File: src/rtl/id_ex_if.sv
// ID/EX boundary bundle: decoded ID operands/control in, registered EX copies and
// hazard status out.
`timescale 1ns/1ps
interface id_ex_if #(
  parameter int unsigned CNT_W = 16
);
  localparam int unsigned REG_W  = 5;
  localparam int unsigned DATA_W = 32;
  localparam int unsigned ALU_W  = 3;

  logic              Flush;
  logic              Hold;
  logic [REG_W-1:0]  rs_2;
  logic [REG_W-1:0]  rt_2;
  logic [REG_W-1:0]  rd_2;
  logic              UsesRt_2;
  logic [DATA_W-1:0] busA_2;
  logic [DATA_W-1:0] busB_2;
  logic [DATA_W-1:0] imm_2;
  logic              RegWr_2;
  logic              ALUSrc_2;
  logic              MemRead_2;
  logic              MemWr_2;
  logic              MemtoReg_2;
  logic [ALU_W-1:0]  ALUctr_2;

  logic [REG_W-1:0]  rs_3;
  logic [REG_W-1:0]  rt_3;
  logic [REG_W-1:0]  rd_3;
  logic [DATA_W-1:0] busA_3;
  logic [DATA_W-1:0] busB_3;
  logic [DATA_W-1:0] imm_3;
  logic              RegWr_3;
  logic              ALUSrc_3;
  logic              MemRead_3;
  logic              MemWr_3;
  logic              MemtoReg_3;
  logic [ALU_W-1:0]  ALUctr_3;
  logic              Stall;
  logic [CNT_W-1:0]  BubbleCnt;

  modport master (
    output Flush, Hold, rs_2, rt_2, rd_2, UsesRt_2, busA_2, busB_2, imm_2,
           RegWr_2, ALUSrc_2, MemRead_2, MemWr_2, MemtoReg_2, ALUctr_2,
    input  rs_3, rt_3, rd_3, busA_3, busB_3, imm_3, RegWr_3, ALUSrc_3,
           MemRead_3, MemWr_3, MemtoReg_3, ALUctr_3, Stall, BubbleCnt
  );

  modport slave (
    input  Flush, Hold, rs_2, rt_2, rd_2, UsesRt_2, busA_2, busB_2, imm_2,
           RegWr_2, ALUSrc_2, MemRead_2, MemWr_2, MemtoReg_2, ALUctr_2,
    output rs_3, rt_3, rd_3, busA_3, busB_3, imm_3, RegWr_3, ALUSrc_3,
           MemRead_3, MemWr_3, MemtoReg_3, ALUctr_3, Stall, BubbleCnt
  );
endinterface

File: src/rtl/id_ex_hazard.sv
// ID/EX pipeline register with load-use bubble insertion, flush squash, hold
// freeze and a saturating count of load-use bubbles.
`timescale 1ns/1ps
module id_ex_hazard #(
  parameter int unsigned CNT_W = 16
) (
  input logic    clk,
  input logic    rst_n,
  id_ex_if.slave bus
);
  localparam int unsigned REG_W  = 5;
  localparam int unsigned DATA_W = 32;
  localparam int unsigned ALU_W  = 3;
  localparam logic [CNT_W-1:0] CNT_MAX = '1;

  typedef struct packed {
    logic [REG_W-1:0]  rs;
    logic [REG_W-1:0]  rt;
    logic [REG_W-1:0]  rd;
    logic [DATA_W-1:0] busA;
    logic [DATA_W-1:0] busB;
    logic [DATA_W-1:0] imm;
    logic              RegWr;
    logic              ALUSrc;
    logic              MemRead;
    logic              MemWr;
    logic              MemtoReg;
    logic [ALU_W-1:0]  ALUctr;
  } ex_t;

  ex_t              id_pkt;
  ex_t              ex_q;
  ex_t              ex_d;
  logic [CNT_W-1:0] cnt_q;
  logic [CNT_W-1:0] cnt_d;
  logic             lu;

  // Gather the ID-stage payload.
  always_comb begin
    id_pkt          = '0;
    id_pkt.rs       = bus.rs_2;
    id_pkt.rt       = bus.rt_2;
    id_pkt.rd       = bus.rd_2;
    id_pkt.busA     = bus.busA_2;
    id_pkt.busB     = bus.busB_2;
    id_pkt.imm      = bus.imm_2;
    id_pkt.RegWr    = bus.RegWr_2;
    id_pkt.ALUSrc   = bus.ALUSrc_2;
    id_pkt.MemRead  = bus.MemRead_2;
    id_pkt.MemWr    = bus.MemWr_2;
    id_pkt.MemtoReg = bus.MemtoReg_2;
    id_pkt.ALUctr   = bus.ALUctr_2;
  end

  // A load writing a nonzero register that the ID instruction reads.
  assign lu = ex_q.MemRead & ex_q.RegWr & (ex_q.rd != REG_W'(0)) &
              ((ex_q.rd == bus.rs_2) | (bus.UsesRt_2 & (ex_q.rd == bus.rt_2)));

  assign bus.Stall = lu & ~bus.Flush;

  // Priority: flush, hold, load-use bubble, normal capture.
  always_comb begin
    ex_d  = ex_q;
    cnt_d = cnt_q;
    if (bus.Flush) begin
      ex_d = '0;
    end else if (!bus.Hold) begin
      if (lu) begin
        ex_d = '0;
        if (cnt_q != CNT_MAX) begin
          cnt_d = cnt_q + CNT_W'(1);
        end
      end else begin
        ex_d = id_pkt;
      end
    end
  end

  always_ff @(posedge clk or negedge rst_n) begin
    if (!rst_n) begin
      ex_q  <= '0;
      cnt_q <= '0;
    end else begin
      ex_q  <= ex_d;
      cnt_q <= cnt_d;
    end
  end

  assign bus.rs_3       = ex_q.rs;
  assign bus.rt_3       = ex_q.rt;
  assign bus.rd_3       = ex_q.rd;
  assign bus.busA_3     = ex_q.busA;
  assign bus.busB_3     = ex_q.busB;
  assign bus.imm_3      = ex_q.imm;
  assign bus.RegWr_3    = ex_q.RegWr;
  assign bus.ALUSrc_3   = ex_q.ALUSrc;
  assign bus.MemRead_3  = ex_q.MemRead;
  assign bus.MemWr_3    = ex_q.MemWr;
  assign bus.MemtoReg_3 = ex_q.MemtoReg;
  assign bus.ALUctr_3   = ex_q.ALUctr;
  assign bus.BubbleCnt  = cnt_q;
endmodule

File: src/flat_wrapper.sv
// flat-port wrapper written by rule: the top's interface ports become plain ports
module id_ex_hazard_flat 
#(
  parameter int unsigned CNT_W = 16
)
  (clk, rst_n, bus_Flush, bus_Hold, bus_rs_2, bus_rt_2, bus_rd_2, bus_UsesRt_2, bus_busA_2, bus_busB_2, bus_imm_2, bus_RegWr_2, bus_ALUSrc_2, bus_MemRead_2, bus_MemWr_2, bus_MemtoReg_2, bus_ALUctr_2, bus_rs_3, bus_rt_3, bus_rd_3, bus_busA_3, bus_busB_3, bus_imm_3, bus_RegWr_3, bus_ALUSrc_3, bus_MemRead_3, bus_MemWr_3, bus_MemtoReg_3, bus_ALUctr_3, bus_Stall, bus_BubbleCnt);
  id_ex_if #(.CNT_W(CNT_W)) bus_i ();
  input logic clk;
  input logic rst_n;
  input wire logic [$bits(bus_i.Flush)-1:0] bus_Flush;
  input wire logic [$bits(bus_i.Hold)-1:0] bus_Hold;
  input wire logic [$bits(bus_i.rs_2)-1:0] bus_rs_2;
  input wire logic [$bits(bus_i.rt_2)-1:0] bus_rt_2;
  input wire logic [$bits(bus_i.rd_2)-1:0] bus_rd_2;
  input wire logic [$bits(bus_i.UsesRt_2)-1:0] bus_UsesRt_2;
  input wire logic [$bits(bus_i.busA_2)-1:0] bus_busA_2;
  input wire logic [$bits(bus_i.busB_2)-1:0] bus_busB_2;
  input wire logic [$bits(bus_i.imm_2)-1:0] bus_imm_2;
  input wire logic [$bits(bus_i.RegWr_2)-1:0] bus_RegWr_2;
  input wire logic [$bits(bus_i.ALUSrc_2)-1:0] bus_ALUSrc_2;
  input wire logic [$bits(bus_i.MemRead_2)-1:0] bus_MemRead_2;
  input wire logic [$bits(bus_i.MemWr_2)-1:0] bus_MemWr_2;
  input wire logic [$bits(bus_i.MemtoReg_2)-1:0] bus_MemtoReg_2;
  input wire logic [$bits(bus_i.ALUctr_2)-1:0] bus_ALUctr_2;
  output wire logic [$bits(bus_i.rs_3)-1:0] bus_rs_3;
  output wire logic [$bits(bus_i.rt_3)-1:0] bus_rt_3;
  output wire logic [$bits(bus_i.rd_3)-1:0] bus_rd_3;
  output wire logic [$bits(bus_i.busA_3)-1:0] bus_busA_3;
  output wire logic [$bits(bus_i.busB_3)-1:0] bus_busB_3;
  output wire logic [$bits(bus_i.imm_3)-1:0] bus_imm_3;
  output wire logic [$bits(bus_i.RegWr_3)-1:0] bus_RegWr_3;
  output wire logic [$bits(bus_i.ALUSrc_3)-1:0] bus_ALUSrc_3;
  output wire logic [$bits(bus_i.MemRead_3)-1:0] bus_MemRead_3;
  output wire logic [$bits(bus_i.MemWr_3)-1:0] bus_MemWr_3;
  output wire logic [$bits(bus_i.MemtoReg_3)-1:0] bus_MemtoReg_3;
  output wire logic [$bits(bus_i.ALUctr_3)-1:0] bus_ALUctr_3;
  output wire logic [$bits(bus_i.Stall)-1:0] bus_Stall;
  output wire logic [$bits(bus_i.BubbleCnt)-1:0] bus_BubbleCnt;
  assign bus_i.Flush = bus_Flush;
  assign bus_i.Hold = bus_Hold;
  assign bus_i.rs_2 = bus_rs_2;
  assign bus_i.rt_2 = bus_rt_2;
  assign bus_i.rd_2 = bus_rd_2;
  assign bus_i.UsesRt_2 = bus_UsesRt_2;
  assign bus_i.busA_2 = bus_busA_2;
  assign bus_i.busB_2 = bus_busB_2;
  assign bus_i.imm_2 = bus_imm_2;
  assign bus_i.RegWr_2 = bus_RegWr_2;
  assign bus_i.ALUSrc_2 = bus_ALUSrc_2;
  assign bus_i.MemRead_2 = bus_MemRead_2;
  assign bus_i.MemWr_2 = bus_MemWr_2;
  assign bus_i.MemtoReg_2 = bus_MemtoReg_2;
  assign bus_i.ALUctr_2 = bus_ALUctr_2;
  assign bus_rs_3 = bus_i.rs_3;
  assign bus_rt_3 = bus_i.rt_3;
  assign bus_rd_3 = bus_i.rd_3;
  assign bus_busA_3 = bus_i.busA_3;
  assign bus_busB_3 = bus_i.busB_3;
  assign bus_imm_3 = bus_i.imm_3;
  assign bus_RegWr_3 = bus_i.RegWr_3;
  assign bus_ALUSrc_3 = bus_i.ALUSrc_3;
  assign bus_MemRead_3 = bus_i.MemRead_3;
  assign bus_MemWr_3 = bus_i.MemWr_3;
  assign bus_MemtoReg_3 = bus_i.MemtoReg_3;
  assign bus_ALUctr_3 = bus_i.ALUctr_3;
  assign bus_Stall = bus_i.Stall;
  assign bus_BubbleCnt = bus_i.BubbleCnt;
  id_ex_hazard #(.CNT_W(CNT_W)) u_core (.clk(clk), .rst_n(rst_n), .bus(bus_i));
endmodule
File: config.mk
export PLATFORM = ihp-sg13g2
export DESIGN_NAME = id_ex_hazard_flat
export DESIGN_NICKNAME = d
export VERILOG_FILES = /design/src/rtl/id_ex_if.sv /design/src/rtl/id_ex_hazard.sv /design/src/flat_wrapper.sv
export SDC_FILE = /design/constraint.sdc
export NUM_CORES = 1
export LEC_CHECK = 0
export BUFFER_PORTS_ARGS = -buffer_cell sg13g2_buf_2
export CAP_MARGIN = 20
export CORE_MARGIN = 25
export CORE_UTILIZATION = 53
export CTS_CLUSTER_DIAMETER = 30
export DETAILED_ROUTE_END_ITERATION = 10
export PLACE_DENSITY = 0.88
export SYNTH_ARGS = -nofsm -noshare
export SYNTH_HDL_FRONTEND = slang
export SYNTH_SLANG_ARGS = --single-unit
File: constraint.sdc
create_clock -name clk -period 2.62 [get_ports clk]
set_input_delay 0.524 -clock clk [delete_from_list [all_inputs] [get_ports clk]]
set_output_delay 0.524 -clock clk [all_outputs]
set_load 0.005 [all_outputs]
==> run metrics, run 1 <==
Period Utilization, post-route 0.699; yosys synthesis warning count 1; Distinct cells, synth 27; largest net degree at the start of global routing 17; Via density 5.83; max-fanout violation count 1; Slew Viols, Final 0; final core occ 0.747; HPWL Detailed 24.5 mm; HP Class flip-flop to flip-flop; simple-gate share of the synthesized area 0.243; Routed Antenna Nets 0; TritonCTS clock tree built; mux share of post-synthesis cell area 0.00471; XOR/XNOR Fraction of Synth Area 0.0276; H-tree depth 5; critical path arrival 1.31 ns; Mapped Nets 765; unrepaired setup endpoints after global routing no; All-Layer GR Usage 0.102; mean area per synthesized cell 18.0 um2; antenna diode count 0; # IOs 260; area occupied by multi-input gates 0.00436 mm2; main combinational cell family by area after synthesis simple AND/OR/NAND/NOR gates; Area growth syn-to-layout 36.3%; Mapped Cells 641; Slew headroom 0.775; final-report hold violation count 0; die area 0.0391 mm2; Detailed Route Iter0 Violations 391; Post-CTS Resized 0; status complete, but fails checks; Starting Density 0.548; worst-path fanout max 5; Vias 5832; critical path launch point u_core.bus.rd_3[0]; Worst EP required 2.10 ns; cell area after synthesis 0.0116 mm2; worst-margin pin slew 0.564 ns; Post-Place Cell Area 0.0142 mm2; clock-pin slew on the worst setup and hold paths 0.02 ns; site row count 38; CTS Sinks 135; post-synthesis sequential area ratio 0.572; CP Capture Type output port; DRC Markers 0; Pwr Total 0.00585 W; Final Wtd Congestion 0.611; PortBufs 259; initial antenna violation count 0; FF/Latch Area 0.00661 mm2; prevailing post-synth register cell dfrbpq_1; Layout fillers 911; final setup vio count 0; Hold WS 0.280 ns; Post-CTS Setup Repair Bufs 0; # nets final 1119; Max VDD drop 12000 uV; Die Wd 198 um; PD cells 371 mW/mm2; share of cells above drive strength 1 0.327; Tmin final 1.83 ns; first-pass GRT wire length 44.7 mm; Routed WL 30.1 mm; tap cells 0; min-delay src u_core.bus.imm_3[18]; Clock Latency Late Sink 0.37 ns; total negative setup slack 0 ns; Avg WL per Cell 30.1 um; complex-gate fraction of the synthesized area 0.102; reg2reg start u_core.bus.rd_3[0]; synthesized flop and latch total 135; core box area 0.0211 mm2; First-pass DRT Iterations 4; hold buffers post-CTS 0; vias in the first global route 6047; failing checks fanout limit; clock buffer depth 3; leakage 462 nW; number of max-cap violations 0; CP Class flip-flop to output port; clock tree root driver cell buf_8; TritonCTS Buffers 49; Max Clk Rate 0.546 GHz; Finished Cell Area 0.0158 mm2; crit start category flip-flop; Setup Skew 0.0103 ns; grt ovf 0; Die Y 198 um
==> cells by family (layout without fill, tap and decap cells) <==
kind of cell	count (synthesis)	in the layout
simple gates	283	283
flops	135	135
compound gates	130	130
buf+inv	68	427
xor+xnor	22	22
mux	3	3
==> worst paths after layout <==
kind	endpoint	slack, ns	depth (start not counted)
setup / recovery	bus_Stall	0.79	5
hold / removal	u_core.bus.imm_3[18]	0.28	2
setup reg to reg	u_core.bus.BubbleCnt[9]	0.89	8
hold reg to reg	u_core.bus.imm_3[18]	0.28	2
max in group asynchronous	u_core.bus.rt_3[3]	1.47	4
min in group asynchronous	u_core.bus.busB_3[3]	0.62	2
==> metal layers <==
layer | global-route usage | wire length, um
Metal2 | 0.272 | 16900
Metal4 | 0.00113 | 794
Metal5 | 0 | 0
Metal3 | 0.149 | 12400
==> stage by stage <==
step                      worst slack [ns]  instances
after floorplan                      0.889        641
after global placement               0.534        944
after detailed placement             0.568        944
after CTS                            0.771       1000
after global routing                 0.671       1000
final                                0.789       1000
==> power by group <==
group          internal, W  switching [W]
clock              0.00181       0.000732
combinational     0.000179       0.000181
sequential         0.00291      0.0000374
total              0.00490       0.000951
==> registers in the layout (all words and copies together) (netlist names) <==
name                   count
u_core.bus.RegWr_3         1
u_core.bus.busB_3         32
u_core.bus.rt_3            5
u_core.bus.MemWr_3         1
u_core.bus.busA_3         32
u_core.bus.BubbleCnt      16
u_core.bus.rs_3            5
u_core.bus.MemRead_3       1
u_core.bus.rd_3            5
u_core.bus.imm_3          32
u_core.bus.ALUSrc_3        1
u_core.bus.ALUctr_3        3
u_core.bus.MemtoReg_3      1
==> cell type report <==
class	instances	share of cell area
repair buffers	366	0.204
clock buffers	49	0.0955
flip-flops and latches	135	0.420
inverters	5	0.00173
multi-input cells	438	0.277
clock inverters	7	0.00242
==> synth_stat cells (all sizes together) (2+ instances only) <==
library cell	count	share of area
and3	2	0.0022
mux2	3	0.0047
and4	2	0.0025
nand3b	112	0.12
dfrbpq	135	0.57
o21ai	121	0.095
nor2	4	0.0025
nor2b	7	0.0055
a21oi	7	0.0055
nand4	2	0.0019
inv	5	0.0024
xor2	19	0.024
and2	4	0.0031
nand3	2	0.0016
xnor2	3	0.0038
nor4	15	0.015
nor3	3	0.0024
buf	63	0.048
nand2	127	0.080
==> cell usage in the layout, fill, tap and decap left out, drive strengths merged <==
cell type,instances
nand2,127
mux2,3
buf,415
nand3,2
inv,12
xor2,19
dfrbpq,135
a21oi,7
o21ai,121
a21o,1
a22oi,1
nand3b,112
or3,1
nand2b,1
and3,2
nor4,15
xnor2,3
and4,2
or4,1
and2,4
nor2b,7
nor2,4
nand4,2
nor3,3
==> worst max-delay path: stages, from the launching register on <==
cell      delay [ns]
dfrbpq_1        0.22
xor2_1          0.13
nor4_1          0.19
a22oi_1         0.14
nor3_1          0.15
buf_2           0.12
(Power assumes the default switching activity.)
==> run 2, diff against run 1 <==
ABC_AREA = 1   (was default)
CORE_UTILIZATION = 49   (was 53)
PLACE_DENSITY = 0.84   (was 0.88)
clock period = 1.75 ns   (was 2.62 ns; I/O delays follow)
==> run 2 against run 1 <==
Effect of this change: the flow still finishes with violations (fanout limit); synthesized cell count shrank 3.7%; design area shrank 6.0%; setup slack lost 0.71 ns; combinational power grew 34%.
==> run metrics, run 2 <==
status complete, but fails checks; Top delay family on crit path simple AND/OR/NAND/NOR gates; most common cell after layout, fill and taps aside buf_2; max-fanout violation count 1; count leader, synth nand2_1; antenna diode count 0; H-tree depth 5; Setup Skew 0.0327 ns; CP bufs+invs 2; Routed Antenna Nets 0; core box area 0.0208 mm2; CP Cell Sequence nor2_1 > a221oi_1 > nand4_1 > nand2_1 > nand2_2 > buf_8 > nor2_2 > buf_2; most frequent cells in the layout buf_2 (268), inv_1 (136), nand2_1 (135); vias in the first global route 5323; worst-path fanout max 6; tap cells 0; Worst EP required 1.40 ns; FF/Latch Area 0.00662 mm2; Avg WL per Cell 28.4 um; Commonest cells post-synth nand2_1 (136), dfrbpq_1 (135), o21ai_1 (132); TritonCTS clock tree built; Final Wtd Congestion 0.587; Clock Latency Late Sink 0.38 ns; unrepaired setup endpoints after global routing yes; HPWL Detailed 21.9 mm; final setup vio count 0; Pwr Total 0.00872 W; failing checks fanout limit; post-synth top area share 0.638; Finished Cell Area 0.0148 mm2; Post-Place Cell Area 0.0132 mm2; HP Class input pin to flip-flop; All-Layer GR Usage 0.0948; Period Utilization, post-route 0.954; final-report hold violation count 0; Tmin final 1.67 ns; Die Wd 195 um; crit start category flip-flop; first-pass GRT wire length 40.6 mm; Max VDD drop 8370 uV; Mapped Nets 741; share of cells above drive strength 1 0.349; TritonCTS Buffers 49; total negative setup slack 0 ns; clock tree root driver cell buf_8; CP Class flip-flop to output port; hold buffers post-CTS 0; Detailed Route Iter0 Violations 371; initial antenna violation count 0; Mapped Cells 617; site row count 38; post-synthesis sequential area ratio 0.638; mean area per synthesized cell 16.8 um2; Via density 5.36; Distinct cells, synth 21; worst-margin pin slew 0.363 ns; Slew headroom 0.855; Layout fillers 904; grt ovf 0; cell area after synthesis 0.0104 mm2; leakage 508 nW; Yosys top cell by area dfrbpq_1; number of max-cap violations 0; # IOs 260; prevailing post-synth register cell dfrbpq_1; area occupied by multi-input gates 0.00281 mm2; # nets final 1102; Vias 5271; clock buffer depth 3; largest net degree at the start of global routing 17; Die Y 195 um; die area 0.0382 mm2; First-pass DRT Iterations 4; DRC Markers 0; synthesized flop and latch total 135; CP Capture Type output port; Starting Density 0.498; Routed WL 28.0 mm; clock-pin slew on the worst setup and hold paths 0.03 ns; PD cells 589 mW/mm2; CP max stage delay 0.25 ns; CP max stage cell dfrbpq_1; Slew Viols, Final 0; yosys synthesis warning count 1; critical path arrival 1.32 ns; CTS Sinks 135; PortBufs 259; Area growth syn-to-layout 42.9%; Area contributors post-synth dfrbpq_1 (64%), o21ai_1 (12%), nand2_1 (9.5%); Max Clk Rate 0.599 GHz
run 2: cell types whose count changed after synthesis, moves of 10 or more:
| cell | change |
|---|---|
| inv_1 | +125 |
| buf_1 | -16 |
| buf_4 | -11 |
| o21ai_1 | +11 |
| xor2_1 | -15 |
| nand3b_1 | -112 |
| buf_2 | -10 |
| nor4_1 | -13 |
run 2: layout make-up:
class | count | share of cell area
clock buffer | 49 | 0.102
clock inverter | 7 | 0.00257
inverter | 130 | 0.0481
multi-input combinational | 324 | 0.190
sequential | 135 | 0.447
timing repair buffer | 338 | 0.211
run 2: stage by stage:
stage               worst slack, ns  hold WS (ns)  cells  utilization
floorplan                     0.226         0.276    617            -
global placement              0.199         0.277    924        0.635
detailed placement            0.117         0.281    924        0.635
CTS                          0.0309         0.137    980        0.709
global route                -0.0605        0.0759    983        0.711
finish                       0.0809         0.145    983        0.711
run 2: final timing paths:
check,start,to,slack (ns),cells past startpoint
worst min-delay path,bus_imm_2[11],u_core.bus.imm_3[11],0.14,3
min in group asynchronous,rst_n,u_core.bus.BubbleCnt[13],0.23,1
worst max register to register,u_core.bus.BubbleCnt[0],u_core.bus.BubbleCnt[14],0.15,10
max in group asynchronous,rst_n,u_core.bus.imm_3[27],0.96,3
worst min register to register,u_core.bus.imm_3[3],u_core.bus.imm_3[3],0.29,2
worst max-delay path,u_core.bus.rd_3[2],bus_Stall,0.08,8
run 2: cells by family after synthesis:
logic type,after synthesis,synth area share
DFF,135,0.638
xor gates and xnor gates,14,0.0196
and+or+nand+nor,168,0.126
buffers and inverters,158,0.0910
AOI/OAI and AO/OA,142,0.126
run 2: repair_timing:
| item | CTS | global route |
|---|---|---|
| resized for setup | 3 | 5 |
| setup buffers | 0 | 3 |
| pin swaps | 1 | 3 |
| endpoints found under the setup margin | 1 | 1 |
| cloned | 0 | 0 |
| hold endpoints to repair | 0 | 0 |
run 2: worst register-to-register path, stage by stage (launching register included):
cell,delay [ns]
dfrbpq_1,0.23
nand2_2,0.10
nor3_2,0.16
nand4_1,0.20
nor3_2,0.12
nand3_1,0.13
nor3_2,0.10
buf_1,0.11
nand3_1,0.14
nor3_1,0.12
nor2b_1,0.05
run 2: per-layer routing:
metal   track usage  wire, um  vias to the layer above
Metal5            0         9                        -
Metal1            -         -                     2744
Metal3        0.137     11300                       82
Metal2        0.256     16100                     2443
Metal4     0.000114       630                        2
run 2: report_power, final:
part / total [W] / switching [W] / internal [W]
registers: 0.00440 / 0.0000548 / 0.00435
clock network: 0.00383 / 0.00111 / 0.00272
logic: 0.000483 / 0.000251 / 0.000232
==> run 3, diff against run 2 <==
ABC_AREA = default   (was 1)
CORE_UTILIZATION = 51   (was 49)
GPL_TIMING_DRIVEN = 0   (was default)
PLACE_DENSITY = 0.85   (was 0.84)
clock period = 1.7 ns   (was 1.75 ns; I/O delays follow)
==> run 3 against run 2 <==
Effect of this change: the flow finishes with violations (fanout limit, setup timing); utilization rose by 2.4 points; via count up 17%; hold slack improved by 0.0044 ns; critical path type unchanged; critical endpoint unchanged; largest power group unchanged; highest routed layer is now Metal4.
==> run metrics, run 3 (same netlist as run 1, synthesis figures left out) <==
Period Utilization, post-route 1.02; core box area 0.0221 mm2; Tmin final 1.73 ns; # IOs 260; clock tree root driver cell buf_8; Comb pwr share 0.065; final setup vio count 1; Psw 0.00152 W; most frequent cells in the layout buf_2 (273), dfrbpq_1 (131), nand2_1 (127); Slew headroom 0.898; worst-margin pin slew 0.257 ns; leakage 496 nW; worst r2r path cells 11; initial antenna violation count 0; TritonCTS clock tree built; HP Class input pin to flip-flop; worst-path fanout max 8; # nets final 1159; CTS Sinks 135; max-fanout violation count 1; reg2reg start u_core.bus.rd_3[0]; All-Layer GR Usage 0.107; vias in the first global route 6260; HPWL Detailed 25.8 mm; Routed WL 32.8 mm; Final WS setup -0.0334 ns; status complete, but fails checks; Clock Latency Late Sink 0.37 ns; Slew Viols, Final 0; largest net degree at the start of global routing 17; CP Capture Type output port; PD cells 560 mW/mm2; PortBufs 257; H-tree depth 5; share of cells above drive strength 1 0.338; internal power 0.00757 W; Die Y 201 um; hold worst-path end u_core.bus.busB_3[9]; Setup Skew 0.00545 ns; clock-pin slew on the worst setup and hold paths 0.03 ns; unrepaired setup endpoints after global routing yes; crit start category flip-flop; Final Wtd Congestion 0.601; Post-Place Cells 977; die area 0.0402 mm2; Reg2Reg Setup Slack 0.11 ns; Clk pwr share 0.436; final-report hold violation count 0; failing checks fanout limit, setup timing; Hold WS 0.149 ns; clock buffer depth 3; antenna diode count 0; TritonCTS Buffers 49; Max Clk Rate 0.577 GHz; Max VDD drop 17100 uV; Worst EP required 1.36 ns; Cell Count, Final, Fillers Out 1040; Min-Delay Path Depth 3; switching part of the total 0.168; Pwr Total 0.00909 W; Seq pwr share 0.499; Die Wd 201 um; site row count 39; Avg WL per Cell 31.6 um; grt ovf 0; Detailed Route Iter0 Violations 464; Vias 6155; Routed Antenna Nets 0; critical path arrival 1.39 ns; Area growth syn-to-layout 40.5%; First-pass DRT Iterations 4; DRC Markers 0; Starting Density 0.524; first-pass GRT wire length 47.0 mm; hold buffers post-CTS 0; min-delay src bus_busB_2[9]; most common cell after layout, fill and taps aside buf_2; Via density 5.92; FF-to-FF End u_core.bus.BubbleCnt[11]; CP Class flip-flop to output port; tap cells 0; number of max-cap violations 0
==> run 3: metrics by stage <==
step	setup slack, ns	util	cell area, um2	TNS [ns]
CTS	-0.0350	0.730	16100	-0.0350
floorplan	0.337	-	11600	0
finish	-0.0334	0.736	16200	-0.0334
detailed placement	-0.327	0.655	14500	-15.43
global route	-0.137	0.736	16200	-0.138
global placement	-0.541	0.629	13900	-67.25
==> run 3: what timing repair did <==
item                                    4_1_cts  5_1_grt
setup buffers                                 3        4
gates resized for setup                      20       12
pin swaps                                     4        2
endpoints found under the setup margin       49       54
==> run 3: area by class of cell <==
class                      instances  area [um2]
sequential                       135        6620
fill                             969        5840
multi-input combinational        438        4440
timing repair buffer             343        3040
clock buffer                      49        1500
buffer                            63         572
clock inverter                     7        38.1
inverter                           5        27.2
==> run 3: worst max-delay path, stage by stage, from the launching register on <==
cell and delay (ns):
dfrbpq_2 0.20, xor2_1 0.12, nor4_2 0.16, a22oi_1 0.09, buf_2 0.11, buf_8 0.08, buf_16 0.07, nor3_2 0.08
buf_2 0.10
==> run 3: layer usage <==
metal | vias up | track usage | wire length (um)
Metal5 | - | 0 | 0
Metal1 | 3098 | - | -
Metal4 | 0 | 0.000782 | 1080
Metal2 | 2907 | 0.279 | 17600
Metal3 | 150 | 0.160 | 14100
==> run 3: how the worst max path moves through the flow <==
stage | start | end | slack [ns] | cells past startpoint
2_1_floorplan | bus_rt_2[0] | bus_Stall | 0.34 | 6
3_3_place_gp | rst_n | u_core.bus.busB_3[4] | -0.54 | 1
3_5_place_dp | bus_rt_2[0] | u_core.bus.imm_3[16] | -0.33 | 12
4_1_cts | u_core.bus.rd_3[2] | bus_Stall | -0.04 | 8
5_1_grt | u_core.bus.rd_3[0] | bus_Stall | -0.14 | 8
6_report | u_core.bus.rd_3[0] | bus_Stall | -0.03 | 8
==> run 3: power groups by stage <==
stage	logic, W	clock network, W	registers, W
CTS	0.000586	0.00399	0.00454
global route	0.000640	0.00415	0.00455
floorplan	0.000202	0	0.00456
finish	0.000588	0.00397	0.00454
global placement	0.000523	0	0.00457
detailed placement	0.000572	0	0.00456
